[src/rtl/fb_pkg.sv]
// Shared constants and types for the frame-buffer write arbiter.
// Optional feature macro: FB_WR_ADDR_CHECK_EN (see fb_write_arbiter).
package fb_pkg;

  localparam int NUM_REQ  = 4;
  localparam int ADDR_W   = 16;
  localparam int DATA_W   = 16;
  localparam int FB_DEPTH = 24000;

  typedef enum logic {
    IDLE  = 1'b0,
    WRITE = 1'b1
  } state_e;

  // Pointer width for a requester index; never below one bit.
  function automatic int fb_ptr_w(input int n);
    return (n < 2) ? 1 : $clog2(n);
  endfunction

  localparam int PTR_W = fb_ptr_w(NUM_REQ);

endpackage

[src/rtl/fb_write_arbiter_if.sv]
// Requester handshake plus frame-buffer write port, bundled for the arbiter.
// master = arbiter side, slave = requesters / buffer side.
interface fb_write_arbiter_if #(
  parameter int NUM_REQ = fb_pkg::NUM_REQ,
  parameter int ADDR_W  = fb_pkg::ADDR_W,
  parameter int DATA_W  = fb_pkg::DATA_W
) ();

  logic [NUM_REQ-1:0]        req;
  logic [NUM_REQ*ADDR_W-1:0] req_addr;
  logic [NUM_REQ*DATA_W-1:0] req_data;
  logic [NUM_REQ-1:0]        ack;
  logic                      load;
  logic [DATA_W-1:0]         out;
  logic [ADDR_W-1:0]         address;

  modport master (
    input  req, req_addr, req_data,
    output ack, load, out, address
  );

  modport slave (
    output req, req_addr, req_data,
    input  ack, load, out, address
  );

endinterface

[src/rtl/fb_rr_pick.sv]
// Combinational round-robin picker: first set req bit after last_grant, wrapping.
module fb_rr_pick #(
  parameter int NUM_REQ = fb_pkg::NUM_REQ,
  parameter int PTR_W   = fb_pkg::PTR_W
) (
  input  logic [NUM_REQ-1:0] req,
  input  logic [PTR_W-1:0]   last_grant,
  output logic [PTR_W-1:0]   winner,
  output logic               any_req
);

  int               idx;
  logic [PTR_W-1:0] idx_p;

  // Scan from farthest to nearest so the candidate closest to last_grant+1 wins.
  always_comb begin
    // NOTE: every variable gets a default before any conditional write, so no latch is inferred.
    winner  = '0;
    any_req = |req;
    idx     = 0;
    idx_p   = '0;
    for (int k = NUM_REQ; k >= 1; k--) begin
      idx = int'(last_grant) + k;
      if (idx >= NUM_REQ) idx = idx - NUM_REQ;
      idx_p = PTR_W'(idx);
      if (req[idx_p]) winner = idx_p;
    end
  end

endmodule

[src/rtl/fb_write_arbiter.sv]
// Round-robin arbiter for the single frame-buffer write port; one write per two cycles.
// Define FB_WR_ADDR_CHECK_EN to drop (but still ack) writes at or beyond FB_DEPTH.
module fb_write_arbiter #(
  parameter int NUM_REQ  = fb_pkg::NUM_REQ,
  parameter int ADDR_W   = fb_pkg::ADDR_W,
  parameter int DATA_W   = fb_pkg::DATA_W,
  parameter int FB_DEPTH = fb_pkg::FB_DEPTH
) (
  input  logic                 clk,
  input  logic                 reset,
  fb_write_arbiter_if.master   bus,
  output logic                 busy,
  output logic                 addr_err
);

  import fb_pkg::*;

  localparam int               PW        = fb_ptr_w(NUM_REQ);
  localparam logic [PW-1:0]    LAST_INIT = PW'(NUM_REQ - 1);

  state_e               state_q, state_d;
  logic [PW-1:0]        last_grant_q;
  logic [PW-1:0]        winner;
  logic                 any_req;
  logic                 grant;
  logic                 issue;
  logic                 in_range;
  logic [NUM_REQ-1:0]   win_onehot;
  logic [ADDR_W-1:0]    win_addr;
  logic [DATA_W-1:0]    win_data;
  logic [NUM_REQ-1:0]   ack_q;
  logic                 load_q;
  logic [DATA_W-1:0]    out_q;
  logic [ADDR_W-1:0]    addr_q;

  fb_rr_pick #(
    .NUM_REQ (NUM_REQ),
    .PTR_W   (PW)
  ) u_pick (
    .req        (bus.req),
    .last_grant (last_grant_q),
    .winner     (winner),
    .any_req    (any_req)
  );

  // Constant-index mux keeps the winner's addr/data selection width-clean.
  always_comb begin
    win_onehot = '0;
    win_addr   = '0;
    win_data   = '0;
    for (int i = 0; i < NUM_REQ; i++) begin
      if (winner == PW'(i)) begin
        win_onehot[i] = 1'b1;
        win_addr      = bus.req_addr[i*ADDR_W +: ADDR_W];
        win_data      = bus.req_data[i*DATA_W +: DATA_W];
      end
    end
  end

  // State register.
  always_ff @(posedge clk) begin
    // NOTE: non-blocking assignments so every register samples pre-edge values.
    if (reset) state_q <= IDLE;
    else       state_q <= state_d;
  end

  // Next-state logic: a grant always takes exactly one WRITE cycle.
  always_comb begin
    state_d = state_q;
    case (state_q)
      IDLE:    if (any_req) state_d = WRITE;
      WRITE:   state_d = IDLE;
      default: state_d = IDLE;
    endcase
  end

  // Output decode: requests are only considered in IDLE.
  always_comb begin
    busy  = (state_q == WRITE);
    grant = (state_q == IDLE) && any_req;
    issue = grant && in_range;
  end

`ifdef FB_WR_ADDR_CHECK_EN
  logic err_q;

  assign in_range = 32'(win_addr) < 32'(FB_DEPTH);

  always_ff @(posedge clk) begin
    if (reset)                  err_q <= 1'b0;
    else if (grant && !in_range) err_q <= 1'b1;
  end

  assign addr_err = err_q;
`else
  assign in_range = 1'b1;
  assign addr_err = 1'b0;
`endif

  // Grant registers: ack/pointer follow every grant, the buffer port only issued writes.
  always_ff @(posedge clk) begin
    if (reset) begin
      // NOTE: out/address are reset as well since their value is visible on the buffer port.
      ack_q        <= '0;
      load_q       <= 1'b0;
      out_q        <= '0;
      addr_q       <= '0;
      last_grant_q <= LAST_INIT;
    end else begin
      ack_q  <= grant ? win_onehot : '0;
      load_q <= issue;
      if (grant) last_grant_q <= winner;
      if (issue) begin
        out_q  <= win_data;
        addr_q <= win_addr;
      end
    end
  end

  assign bus.ack     = ack_q;
  assign bus.load    = load_q;
  assign bus.out     = out_q;
  assign bus.address = addr_q;

endmodule

[src/flat_wrapper.sv]
// flat-port wrapper written by rule: the top's interface ports become plain ports
module fb_write_arbiter_flat import fb_pkg::*;
#(
  parameter int NUM_REQ  = fb_pkg::NUM_REQ,
  parameter int ADDR_W   = fb_pkg::ADDR_W,
  parameter int DATA_W   = fb_pkg::DATA_W,
  parameter int FB_DEPTH = fb_pkg::FB_DEPTH
)
  (clk, reset, busy, addr_err, bus_req, bus_req_addr, bus_req_data, bus_ack, bus_load, bus_out, bus_address);
  fb_write_arbiter_if #(.NUM_REQ(NUM_REQ), .ADDR_W(ADDR_W), .DATA_W(DATA_W)) bus_i ();
  input  logic clk;
  input  logic reset;
  output logic busy;
  output logic addr_err;
  input wire logic [$bits(bus_i.req)-1:0] bus_req;
  input wire logic [$bits(bus_i.req_addr)-1:0] bus_req_addr;
  input wire logic [$bits(bus_i.req_data)-1:0] bus_req_data;
  output wire logic [$bits(bus_i.ack)-1:0] bus_ack;
  output wire logic [$bits(bus_i.load)-1:0] bus_load;
  output wire logic [$bits(bus_i.out)-1:0] bus_out;
  output wire logic [$bits(bus_i.address)-1:0] bus_address;
  assign bus_i.req = bus_req;
  assign bus_i.req_addr = bus_req_addr;
  assign bus_i.req_data = bus_req_data;
  assign bus_ack = bus_i.ack;
  assign bus_load = bus_i.load;
  assign bus_out = bus_i.out;
  assign bus_address = bus_i.address;
  fb_write_arbiter #(.NUM_REQ(NUM_REQ), .ADDR_W(ADDR_W), .DATA_W(DATA_W), .FB_DEPTH(FB_DEPTH)) u_core (.clk(clk), .reset(reset), .bus(bus_i), .busy(busy), .addr_err(addr_err));
endmodule
[config.mk]
export PLATFORM = ihp-sg13g2
export DESIGN_NAME = fb_write_arbiter_flat
export DESIGN_NICKNAME = d
export VERILOG_FILES = /design/src/rtl/fb_pkg.sv /design/src/rtl/fb_write_arbiter_if.sv /design/src/rtl/fb_rr_pick.sv /design/src/rtl/fb_write_arbiter.sv /design/src/flat_wrapper.sv
export SDC_FILE = /design/constraint.sdc
export NUM_CORES = 1
export LEC_CHECK = 0
export BUFFER_PORTS_ARGS = -buffer_cell sg13g2_buf_1
export CAP_MARGIN = 15
export CORE_MARGIN = 22
export CORE_UTILIZATION = 42
export DETAILED_ROUTE_END_ITERATION = 10
export PLACE_DENSITY = 0.72
export SLEW_MARGIN = 20
export SYNTH_ARGS = -nofsm -noshare
export SYNTH_HDL_FRONTEND = slang
export SYNTH_SLANG_ARGS = --single-unit
[constraint.sdc]
create_clock -name clk -period 1.3 [get_ports clk]
set_clock_uncertainty 0.15 [all_clocks]
set_input_delay 0.13 -clock clk [delete_from_list [all_inputs] [get_ports clk]]
set_output_delay 0.13 -clock clk [all_outputs]
set_load 0.01 [all_outputs]
* After elaboration in Yosys (flattened, before gate mapping)
Cells that the tools add are included.
** Cells by class
- Add/sub/neg operators :: 8
- Order comparisons :: 8
- Eq/ne operators :: 3
- Multiplexer cells :: 30
- Bitwise gates (word level) :: 2
- Reductions and logical operators :: 4
** Operators by type and width (count)
- $mux 16 :: 8
- $mux 2 :: 8
- $lt 2x3->1 const B :: 4
- $ge 3x3->1 const B :: 3
- $mux 1 :: 9
- $bmux 1 s2 :: 4
- $sub 2x1->2 const B :: 4
- $add 2x2->3 const B :: 2
- $add 2x3->4 const B :: 1
- $eq 2x2->1 const B :: 2
- $ge 4x3->1 const B :: 1
- $reduce_or 4->1 :: 1
- $add 2x1->3 const B :: 1
- $eq 2x1->1 const B :: 1
- $logic_not 2->1 :: 1
- $not 1->1 :: 2
- $pmux 1 s2 :: 1
- $reduce_or 2->1 :: 1
- $logic_and 1x1->1 :: 1
** Word-level totals
- Register bits after elaboration :: 40
- Bits of input ports :: 134
- Output and inout bits :: 39
- Logic and storage cells :: 61

* Longest topological paths before layout
Gate-level depths: netlist of the first run.
- Word-level depth :: 14
- Mapped depth :: 9

* Hierarchy
Synthesis of the first run repeated with hierarchy kept, for this count alone.
** Second synthesis, totals
- Cell total of the unflattened synthesis :: 298
- Area total of the unflattened synthesis :: 5102.1 um2
** Modules (own cells, without submodules)
- fb_write_arbiter :: times used 1, cells each 283, area each 4960.6 um2, seq. area each 1959.6 um2
- fb_rr_pick :: times used 1, cells each 15, area each 141.5 um2, seq. area each 0.0 um2

* Worst setup path after synthesis of the first run
Ideal clock, no wire load.
- Kind :: register to register
- Start :: register u_core.last_grant_q[0]
- End :: register u_core.addr_q[10], in the netlist u_core.bus.address[10]
- Arrival time :: 905 ps
- Required time :: 1027 ps
- Setup slack :: 122 ps
- Stages on the path, launching flop included :: 9
- Path buffers :: 3
- Cells stage by stage :: dfrbpq_1 buf_8 nand2b_2 a221oi_1 buf_4 buf_8 o21ai_1 o21ai_1 o21ai_1
** On the way
- Longest elaborated chain between the ends :: 14
- Elaborated cells on any way between the ends :: 36
** RTL lines
- start, declared :: line fb_write_arbiter.sv:22 : logic [PW-1:0] last_grant_q;
- start signal, assigned :: line fb_write_arbiter.sv:112 : if (grant) last_grant_q <= winner;
- $add 2x3->4 :: line fb_rr_pick.sv:23 : idx = int'(last_grant) + k;
- $ge 4x3->1 or $sub 2x1->2 (tied branches) :: line fb_rr_pick.sv:24 : if (idx >= NUM_REQ) idx = idx - NUM_REQ;
- $mux 2 :: line fb_rr_pick.sv:24
- $bmux 1 s2 :: line fb_rr_pick.sv:26 : if (req[idx_p]) winner = idx_p;
- $mux 1 (not written as such) :: line fb_rr_pick.sv:26
- $mux 2 (3 in series) :: line fb_rr_pick.sv:26
- $mux 2 (*) :: line fb_rr_pick.sv:26
- $logic_not 2->1 :: line fb_write_arbiter.sv:52 : if (winner == PW'(i)) begin
- $mux 16 (3 in series) :: line fb_write_arbiter.sv:52
- $mux 16 (*) :: line fb_write_arbiter.sv:52
- end signal, assigned :: line fb_write_arbiter.sv:115 : addr_q <= win_addr;
- end, declared :: line fb_write_arbiter.sv:34 : logic [ADDR_W-1:0] addr_q;
Every way passes the cells marked *; elsewhere a longest branch is shown, timed or not. The select of a mux whose other input is x is not followed.
A chain may end at the register's enable or synchronous reset.

* Final worst setup path of the first run
- Start :: register u_core.last_grant_q[0]
- End :: register u_core.out_q[13], in the netlist u_core.bus.out[13]
** On the way
- Longest elaborated chain between the ends :: 14
- Elaborated cells on any way between the ends :: 36
** RTL lines
- $add 2x3->4 :: line fb_rr_pick.sv:23
- $ge 4x3->1 or $sub 2x1->2 (tied branches) :: line fb_rr_pick.sv:24
- $mux 2 :: line fb_rr_pick.sv:24
- $bmux 1 s2 :: line fb_rr_pick.sv:26
- $mux 1 (not written as such) :: line fb_rr_pick.sv:26
- $mux 2 (3 in series) :: line fb_rr_pick.sv:26
- $mux 2 (*) :: line fb_rr_pick.sv:26
- $logic_not 2->1 :: line fb_write_arbiter.sv:52
- $mux 16 (3 in series) :: line fb_write_arbiter.sv:52
- $mux 16 (*) :: line fb_write_arbiter.sv:52
- end signal, assigned :: line fb_write_arbiter.sv:114 : out_q <= win_data;
- end, declared :: line fb_write_arbiter.sv:33 : logic [DATA_W-1:0] out_q;
Marked as above.

==> flow_summary.yaml, run 1 <==
synthesis:
  yosysSeqAreaShare_pct: 33.0
  syn_area_um2: 5940
  synthTopCellsByArea: "dfrbpq_1, o21ai_1, inv_1"
  netlist_top_cells_count: "inv_1, o21ai_1, dfrbpq_1, and2_1, nand2_1"
  ys_ff_latch: 40
  synth.top_cell.area_share_pct: 33.0
  yosysMostFrequentCell: "inv_1"
  synth_top_flop_cell: "dfrbpq_1"
  synth.distinct_cells: 25
  syn_area_per_cell_um2: 12.3
  netlist_instances: 483
  synth_warnings: 1
  yosys.area.top_type: "dfrbpq_1"
routing:
  firstDrtPassIters: 4
  antenna_left: 0
  vias: 4092
  drcViolationCount: 0
  routed_via_density: 5.37
  drt-wirelength-per-cell_um: 24.8
  drt_iter0_markers: 260
  wl_metal2_um: 10200
  wl_metal4_um: 1270
  dr_wl_metal3_um: 7420
  wl_um: 18900
sta:
  slew_headroom_pct: 91.6
  fanout_violations: 0
  slew_viol_final: 0
  tightest_slew_ns: 0.211
  fmax_mhz: 747
  post-route-period-util_pct: 103
  fin_hold_ws_ns: 0.0114
  rsz0062_at_grt: "true"
  hold_viol: 0
  setup_ws_ns: -0.0391
  setup_viol: 21
  finalCriticalPeriod_ns: 1.34
final_layout:
  final-seq-area_um2: 1960
  synthToLayoutAreaGrowth_pct: 40.9
  n_antenna_cell: 0
  drive_gt1_share_pct: 8.40
  fillCellCount: 816
  final_nets: 898
  multiInputGateArea_um2: 2810
clock_network:
  cts_max_level: 3
  cts_buffers: 9
  clkSinkCount: 40
  insertion_delay_ns: 0.22
  clkTransAtPathRegs_ns: 0.04
  cts_tree: "built"
  cts-root-buf: "buf_4"
  clockBufferDepth: 2
place:
  post-dp-hpwl_um: 15500
  routabilityCongestion: 0.578
  portBuffers: 171
  pre_cts_slack_ns: -0.129
worst_setup_path:
  r2r_cells: 7
  crit_required_ns: 1.26
  crit_type: "flip-flop to flip-flop"
  endpoint: "u_core.bus.out[13]"
  rr_endpoint: "u_core.bus.out[13]"
  endpoint_kind: "flip-flop"
  path_max_fanout: 8
  reg2reg_slack_ns: -0.04
  arrival_ns: 1.29
  worstSetupStartpointType: "flip-flop"
  rr_startpoint: "u_core.last_grant_q[0]"
  crit_start: "u_core.last_grant_q[0]"
floorplan:
  die_y_um: 163
  die_x_um: 163
  pin_count: 173
  die_area_um2: 26600
  fp-row-count: 31
  core_area_um2: 13900
  initial_utilization_pct: 42.8
  nWellTaps: 0
global_route:
  grt_pass1_vias: 3906
  grt_max_degree: 9
  grt_usage_pct: 9.34
  grt_pass1_wl_um: 27500
  antenna_found_initial: 0
  grt_remaining_overflow: 0
hold_path:
  hold_start: "bus_req_addr[59]"
  hp-class: "primary input to flip-flop"
power_and_ir_drop:
  irDropWorstVdd_mv: 8.70
  p_leak_uw: 0.387
  p_per_area_nw_per_um2: 438
outcome:
  status: "finished, violations left"
  violations: "negative setup slack"
run:
  maxCapViolCount: 0
## layer usage
metal | vias up | track usage (%) | part of all wire, %
Metal5 | - | 0 | 0.11
Metal4 | 2 | 0 | 6.7
Metal3 | 201 | 13.1 | 39
Metal2 | 1760 | 25.8 | 54
Metal1 | 2129 | - | -
## metrics by stage
stage / utilization [%] / cells / cell area (µm²) / setup TNS, ns / power, µW
2_1_floorplan: - / 522 / 6230 / 0 / 2590
3_3_place_gp: 55.2 / 720 / 7670 / -1.03 / 2980
3_5_place_dp: 55.2 / 720 / 7670 / -2.24 / 3010
4_1_cts: 59.0 / 752 / 8190 / -0.000808 / 3620
5_1_grt: 60.3 / 762 / 8370 / -2.35 / 3850
6_report: 60.3 / 762 / 8370 / -0.312 / 3660
## worst min path at each step
stage                                         to  slack [ns]  cells after the start
final                     u_core.bus.address[11]        0.01                      3
after global routing      u_core.bus.address[11]        0.01                      3
after CTS                     u_core.bus.out[14]       0.006                      3
after detailed placement      u_core.bus.out[12]        0.21                      3
after global placement    u_core.bus.address[12]        0.20                      3
after floorplan            u_core.bus.address[2]        0.14                      2
## final cells by class
type | instances | area share, %
tie cells | 41 | 3.55
flip-flops and latches | 40 | 23.4
clock buffers | 9 | 1.56
repair buffers | 277 | 31.8
inverters | 94 | 6.11
multi-input cells | 301 | 33.5
## cell usage in the layout, fill, tap and decap left out, types with 2 or more instances in the layout
cell type,n
nand3_1,3
tiehi,40
nor2_1,7
nand2b_1,6
buf_4,19
buf_8,17
a21oi_1,34
o21ai_1,89
nor2b_1,4
buf_16,2
nor3_1,34
dlygate4sd3_1,21
and2_1,34
buf_1,206
or2_1,2
a21o_1,12
inv_1,94
a22oi_1,31
dfrbpq_1,38
nand2_1,34
a221oi_1,4
nor4_1,2
dfrbpq_2,2
buf_2,21
## power breakdown
| group | switching (µW) | total [µW] | internal [µW] |
|---|---|---|---|
| clock network | 294 | 548 | 254 |
| logic | 626 | 1200 | 578 |
| registers | 49.9 | 1910 | 1860 |
| total | 970 | 3660 | 2690 |
## state kept, by name, indices dropped and copies added, names as in the netlist
signal,cells
u_core.bus.ack,4
u_core.bus.address,16
u_core.bus.out,16
u_core.busy,1
u_core.last_grant_q,2
u_core.bus.load,1
## cells by family (layout without fill, tap and decap cells)
logic type             count (synthesis)  after routing  share of synthesized area (%)
AND/OR/NAND/NOR                      130            130                           18.8
buffers and inverters                140            380                           19.7
flip-flops                            40             40                           33.0
AO/OA/AOI/OAI                        170            170                           28.0
other                                  2             41                          0.244
multiplexers                           1              1                          0.305
## worst max-delay path, stage by stage, from the launching register on
cell      delay [ns]
dfrbpq_2        0.20
nand2b_2        0.13
a221oi_1        0.23
buf_4           0.19
buf_16          0.09
o21ai_1         0.07
o21ai_1         0.10
o21ai_1         0.06
## what timing repair did
action / 4_1_cts / 5_1_grt
hold buffers: 20 / 1
gates resized for setup: 7 / 16
endpoints found under the hold margin: 20 / 1
cloned: 0 / 0
pin swaps: 2 / 28
endpoints found under the setup margin: 17 / 28
setup buffers: 4 / 10
Note: power is estimated with default switching activity, not from simulation.
==> run 2, diff against run 1 <==
--- a/config.mk
+++ b/config.mk
@@ -9,8 +9,10 @@
 export CAP_MARGIN = 15
 export CORE_MARGIN = 22
 export CORE_UTILIZATION = 42
+export CTS_BUF_LIST = sg13g2_buf_4
 export DETAILED_ROUTE_END_ITERATION = 10
 export PLACE_DENSITY = 0.72
+export SKIP_CTS_REPAIR_TIMING = 1
 export SLEW_MARGIN = 20
 export SYNTH_ARGS = -nofsm -noshare
 export SYNTH_HDL_FRONTEND = slang
==> flow_summary.yaml, run 2 (synthesis gave the netlist of run 1 again) <==
place:
  portBuffers: 171
  routabilityCongestion: 0.578
  post-dp-hpwl_um: 15500
  dp.cells: 720
outcome:
  violations: "negative hold slack, negative setup slack"
  status: "finished, violations left"
routing:
  firstDrtPassIters: 4
  wl_um: 18800
  drcViolationCount: 0
  drt-wirelength-per-cell_um: 24.7
  vias: 4090
  drt_iter0_markers: 267
  antenna_left: 0
  routed_via_density: 5.40
worst_setup_path:
  critical-path-max-stage-delay_ns: 0.27
  worstSetupStartpointType: "flip-flop"
  arrival_ns: 1.32
  crit_required_ns: 1.26
  path_max_fanout: 8
  crit_top_cell: "o21ai_1"
  endpoint_kind: "flip-flop"
  cp_cell_sequence: "nand2b_2 -> a221oi_1 -> buf_2 -> buf_8 -> o21ai_1 -> o21ai_1 -> o21ai_1"
  r2r_cells: 7
  slowest_stage: "a221oi_1"
  path_buf_inv: 2
  reg2reg_slack_ns: -0.06
  critPathTopFamily: "compound AO/OA/AOI/OAI gates"
  rr_startpoint: "u_core.last_grant_q[0]"
  crit_type: "flip-flop to flip-flop"
  rr_endpoint: "u_core.bus.address[14]"
power_and_ir_drop:
  p_seq_share_pct: 52.8
  power.share.clock_pct: 15.1
  p_per_area_nw_per_um2: 439
  p_leak_uw: 0.389
  p_switching_uw: 966
  power.share.switching_pct: 26.6
  combPwrFrac_pct: 32.1
  p_int_uw: 2660
  irDropWorstVdd_mv: 8.47
global_route:
  grt_pass1_vias: 3828
  grt_max_degree: 9
  grt_remaining_overflow: 0
  antenna_found_initial: 0
  grt_pass1_wl_um: 26800
  grt_usage_pct: 9.11
sta:
  finalCriticalPeriod_ns: 1.36
  fmax_mhz: 737
  tightest_slew_ns: 0.247
  fin_hold_ws_ns: -0.00784
  slew_headroom_pct: 90.1
  hold_viol: 2
  fanout_violations: 0
  setup_viol: 23
  setup_ws_ns: -0.0566
  rsz0062_at_grt: "true"
  post-route-period-util_pct: 104
  slew_viol_final: 0
floorplan:
  die_area_um2: 26600
  nWellTaps: 0
  die_y_um: 163
  die_x_um: 163
  pin_count: 173
  core_area_um2: 13900
  fp-row-count: 31
  initial_utilization_pct: 42.8
final_layout:
  post-route-util_pct: 59.5
  instances_no_fill: 758
  most-common-layout-cells: "buf_1, inv_1, o21ai_1, tiehi, dfrbpq_1"
  synthToLayoutAreaGrowth_pct: 39.1
  drive_gt1_share_pct: 8.71
  n_antenna_cell: 0
  final_nets: 894
  mostFrequentLayoutCell: "buf_1"
hold_path:
  min_path_cells: 3
  hold_end: "u_core.bus.out[11]"
  hold_start: "bus_req_data[59]"
  hp-class: "primary input to flip-flop"
clock_network:
  clockBufferDepth: 2
  clkTransAtPathRegs_ns: 0.04
  cts-root-buf: "buf_4"
  cts_tree: "built"
  clkSinkCount: 40
  cts_max_level: 3
  cts_buffers: 9
  insertion_delay_ns: 0.22
run:
  maxCapViolCount: 0
-- run 2: changes by cell type in the layout (fill, tap and decap cells not counted) --
cell	delta
dlygate4sd3_1	-4
nor3_1	-1
buf_2	+3
buf_1	-1
nor3_2	+1
buf_16	-1
buf_8	-1
-- run 2: through the flow --
stage	total power, µW	area [µm²]	setup WS [ns]	hold WS (ns)	TNS (ns)
4_1_cts	3560	7810	-0.102	-0.0369	-1.39
3_5_place_dp	3010	7670	-0.129	0.212	-2.24
2_1_floorplan	2590	6230	0.122	0.141	0
3_3_place_gp	2980	7670	-0.0813	0.205	-1.03
5_1_grt	3810	8270	-0.133	0.00295	-2.26
6_report	3630	8270	-0.0566	-0.00784	-0.666
-- run 2: worst max path at each step --
stage | start | to | cells after the start
floorplan | u_core.last_grant_q[0] | u_core.bus.address[10] | 8
global placement | bus_req[3] | u_core.bus.address[14] | 8
detailed placement | bus_req[3] | u_core.bus.address[14] | 8
CTS | u_core.last_grant_q[0] | u_core.bus.address[14] | 7
global route | u_core.last_grant_q[0] | u_core.bus.address[14] | 7
finish | u_core.last_grant_q[0] | u_core.bus.address[14] | 7
-- run 2: per-layer routing --
metal	routed length, µm	up-vias	part of all wire, %	track usage, %
Metal1	-	2121	-	-
Metal2	10300	1770	55	24.8
Metal3	7350	197	39	13.1
Metal4	1150	2	6.1	0.0173
Metal5	3	-	0.016	0
-- run 2: worst register-to-register path, stage delays in order, from the launching register on --
cell	delay, ns
dfrbpq_2	0.20
nand2b_2	0.12
a221oi_1	0.27
buf_2	0.17
buf_8	0.10
o21ai_1	0.07
o21ai_1	0.11
o21ai_1	0.06
-- run 2: layout make-up --
| cell class | count | area, µm² |
|---|---|---|
| inverters | 94 | 512 |
| repair buffers | 273 | 2550 |
| multi-input cells | 301 | 2810 |
| flip-flops and latches | 40 | 1960 |
| tie cells | 41 | 298 |
| clock buffers | 9 | 131 |
| fillers | 834 | 5630 |
-- run 2: power groups by stage --
stage / clock network (µW) / registers, µW / logic, µW
3_3_place_gp: 0 / 1930 / 1050
5_1_grt: 602 / 1930 / 1280
4_1_cts: 567 / 1910 / 1080
3_5_place_dp: 0 / 1930 / 1080
2_1_floorplan: 0 / 1950 / 636
6_report: 547 / 1910 / 1170
==> run 3, diff against run 2 <==
--- a/config.mk
+++ b/config.mk
@@ -5,15 +5,16 @@
 export SDC_FILE = /design/constraint.sdc
 export NUM_CORES = 1
 export LEC_CHECK = 0
-export BUFFER_PORTS_ARGS = -buffer_cell sg13g2_buf_1
+export BUFFER_PORTS_ARGS = -buffer_cell sg13g2_buf_2
 export CAP_MARGIN = 15
 export CORE_MARGIN = 22
 export CORE_UTILIZATION = 42
 export CTS_BUF_LIST = sg13g2_buf_4
 export DETAILED_ROUTE_END_ITERATION = 10
-export PLACE_DENSITY = 0.72
+export PLACE_DENSITY = 0.74
 export SKIP_CTS_REPAIR_TIMING = 1
 export SLEW_MARGIN = 20
 export SYNTH_ARGS = -nofsm -noshare
 export SYNTH_HDL_FRONTEND = slang
+export SYNTH_HIERARCHICAL = 1
 export SYNTH_SLANG_ARGS = --single-unit
==> flow_summary.yaml, run 3 <==
outcome:
  status: "finished, violations left"
  violations: "negative setup slack"
worst_setup_path:
  arrival_ns: 1.33
  endpoint: "u_core/bus.out[8]"
  endpoint_kind: "flip-flop"
  crit_required_ns: 1.26
  path_max_fanout: 6
  rr_startpoint: "u_core/last_grant_q[1]"
  crit_type: "flip-flop to flip-flop"
  rr_endpoint: "u_core/bus.out[8]"
  crit_start: "u_core/last_grant_q[1]"
  r2r_cells: 8
  reg2reg_slack_ns: -0.06
  worstSetupStartpointType: "flip-flop"
run:
  maxCapViolCount: 0
final_layout:
  post-route-util_pct: 65.9
  mostFrequentLayoutCell: "buf_2"
  n_antenna_cell: 0
  final_nets: 688
  instances_no_fill: 552
  most-common-layout-cells: "buf_2, nand3_1, mux2_1, tiehi, dfrbpq_1"
  synthToLayoutAreaGrowth_pct: 50.2
  fillCellCount: 612
  drive_gt1_share_pct: 41.7
floorplan:
  core_area_um2: 11600
  die_x_um: 154
  initial_utilization_pct: 43.9
  pin_count: 173
  die_area_um2: 23800
  fp-row-count: 28
  nWellTaps: 0
  die_y_um: 154
global_route:
  grt_max_degree: 9
  grt_pass1_wl_um: 21800
  grt_remaining_overflow: 0
  grt_pass1_vias: 3076
  grt_usage_pct: 8.42
  antenna_found_initial: 0
clock_network:
  cts_tree: "built"
  cts-root-buf: "buf_4"
  insertion_delay_ns: 0.23
  clkSinkCount: 40
  cts_max_level: 3
  cts_buffers: 9
  clockBufferDepth: 2
  clkTransAtPathRegs_ns: 0.04
synthesis:
  netlist_instances: 298
  netlist_top_cells_count: "nand3_1, mux2_1, dfrbpq_1, buf_2, buf_8"
  yosysMostFrequentCell: "nand3_1"
  yosysSeqAreaShare_pct: 38.4
  synth.top_cell.area_share_pct: 38.4
  synth_top_flop_cell: "dfrbpq_1"
  synth.distinct_cells: 23
  synth_warnings: 5
  ys_ff_latch: 40
  synthTopCellsByArea: "dfrbpq_1, mux2_1, nand3_1"
  syn_area_um2: 5100
  yosys.area.top_type: "dfrbpq_1"
  syn_area_per_cell_um2: 17.1
routing:
  wl_um: 15300
  routed_via_density: 5.38
  drcViolationCount: 0
  drt-wirelength-per-cell_um: 27.7
  drt_iter0_markers: 120
  vias: 2972
  antenna_left: 0
  firstDrtPassIters: 4
sta:
  fanout_violations: 0
  slew_viol_final: 0
  tightest_slew_ns: 0.171
  fmax_mhz: 734
  setup_ws_ns: -0.0633
  hold_viol: 0
  rsz0062_at_grt: "true"
  post-route-period-util_pct: 105
  setup_viol: 31
  slew_headroom_pct: 93.2
  finalCriticalPeriod_ns: 1.36
power_and_ir_drop:
  p_leak_uw: 0.309
  p_per_area_nw_per_um2: 469
  irDropWorstVdd_mv: 5.16
place:
  post-dp-hpwl_um: 13000
  routabilityCongestion: 0.593
  dp.cells: 539
  portBuffers: 171
hold_path:
  hp-class: "primary input to flip-flop"
[run 3: critical path: stages (launching register included)]
cell and delay [ns]:
dfrbpq_2 0.22, nand2b_1 0.09, a21oi_2 0.06, o21ai_1 0.17, nor2b_2 0.20, buf_8 0.12, buf_8 0.07, nand3_1 0.10
nand3_1 0.06
[run 3: worst min-delay path by stage]
stage	from	end	slack [ns]	cells after the start
final	bus_req_data[35]	u_core/bus.out[3]	0.04	4
after global routing	bus_req_addr[49]	u_core/bus.address[1]	0.04	4
after CTS	reset	u_core/bus.load	-0.1	2
after detailed placement	reset	u_core/bus.load	0.15	2
after global placement	reset	u_core/busy	0.15	2
after floorplan	reset	u_core/bus.load	0.04	1
[run 3: power breakdown]
part	switching, µW	total [µW]	internal [µW]
clock network	283	537	254
registers	52.7	1920	1860
logic	459	1140	683
[run 3: layout make-up]
cell class,count,area (µm²),area share (%)
multi-input cells,222,2630,34.4
repair buffers,237,2620,34.2
inverters,3,18.1,0.237
clock buffers,9,131,1.70
flip-flops and latches,40,1960,25.6
tie cells,41,298,3.88
[run 3: stage by stage]
stage	area (µm²)	hold slack (ns)	power, µW	setup TNS, ns	setup slack [ns]
final	7670	0.0437	3600	-1.06	-0.0633
after global routing	7670	0.0416	3740	-3.77	-0.146
after CTS	7410	-0.0961	3540	-3.43	-0.246
after detailed placement	7280	0.154	3000	-4.03	-0.298
after global placement	7260	0.152	2970	-1.29	-0.0610
after floorplan	5390	0.0359	2560	0	0.0466
[run 3: metal layers]
layer   vias up  wire, µm  track usage [%]
Metal2     1342      9220             24.0
Metal4        0       347            0.213
Metal1     1585         -                -
Metal3       45      5730             11.0
Metal5        -         0                0
[run 3: kinds of logic after synthesis]
group / count (synthesis) / synth area share [%]
other: 2 / 0.284
buffers and inverters: 34 / 10.3
AOI/OAI and AO/OA: 6 / 1.10
and+or+nand+nor: 151 / 26.8
muxes: 65 / 23.1
DFF: 40 / 38.4
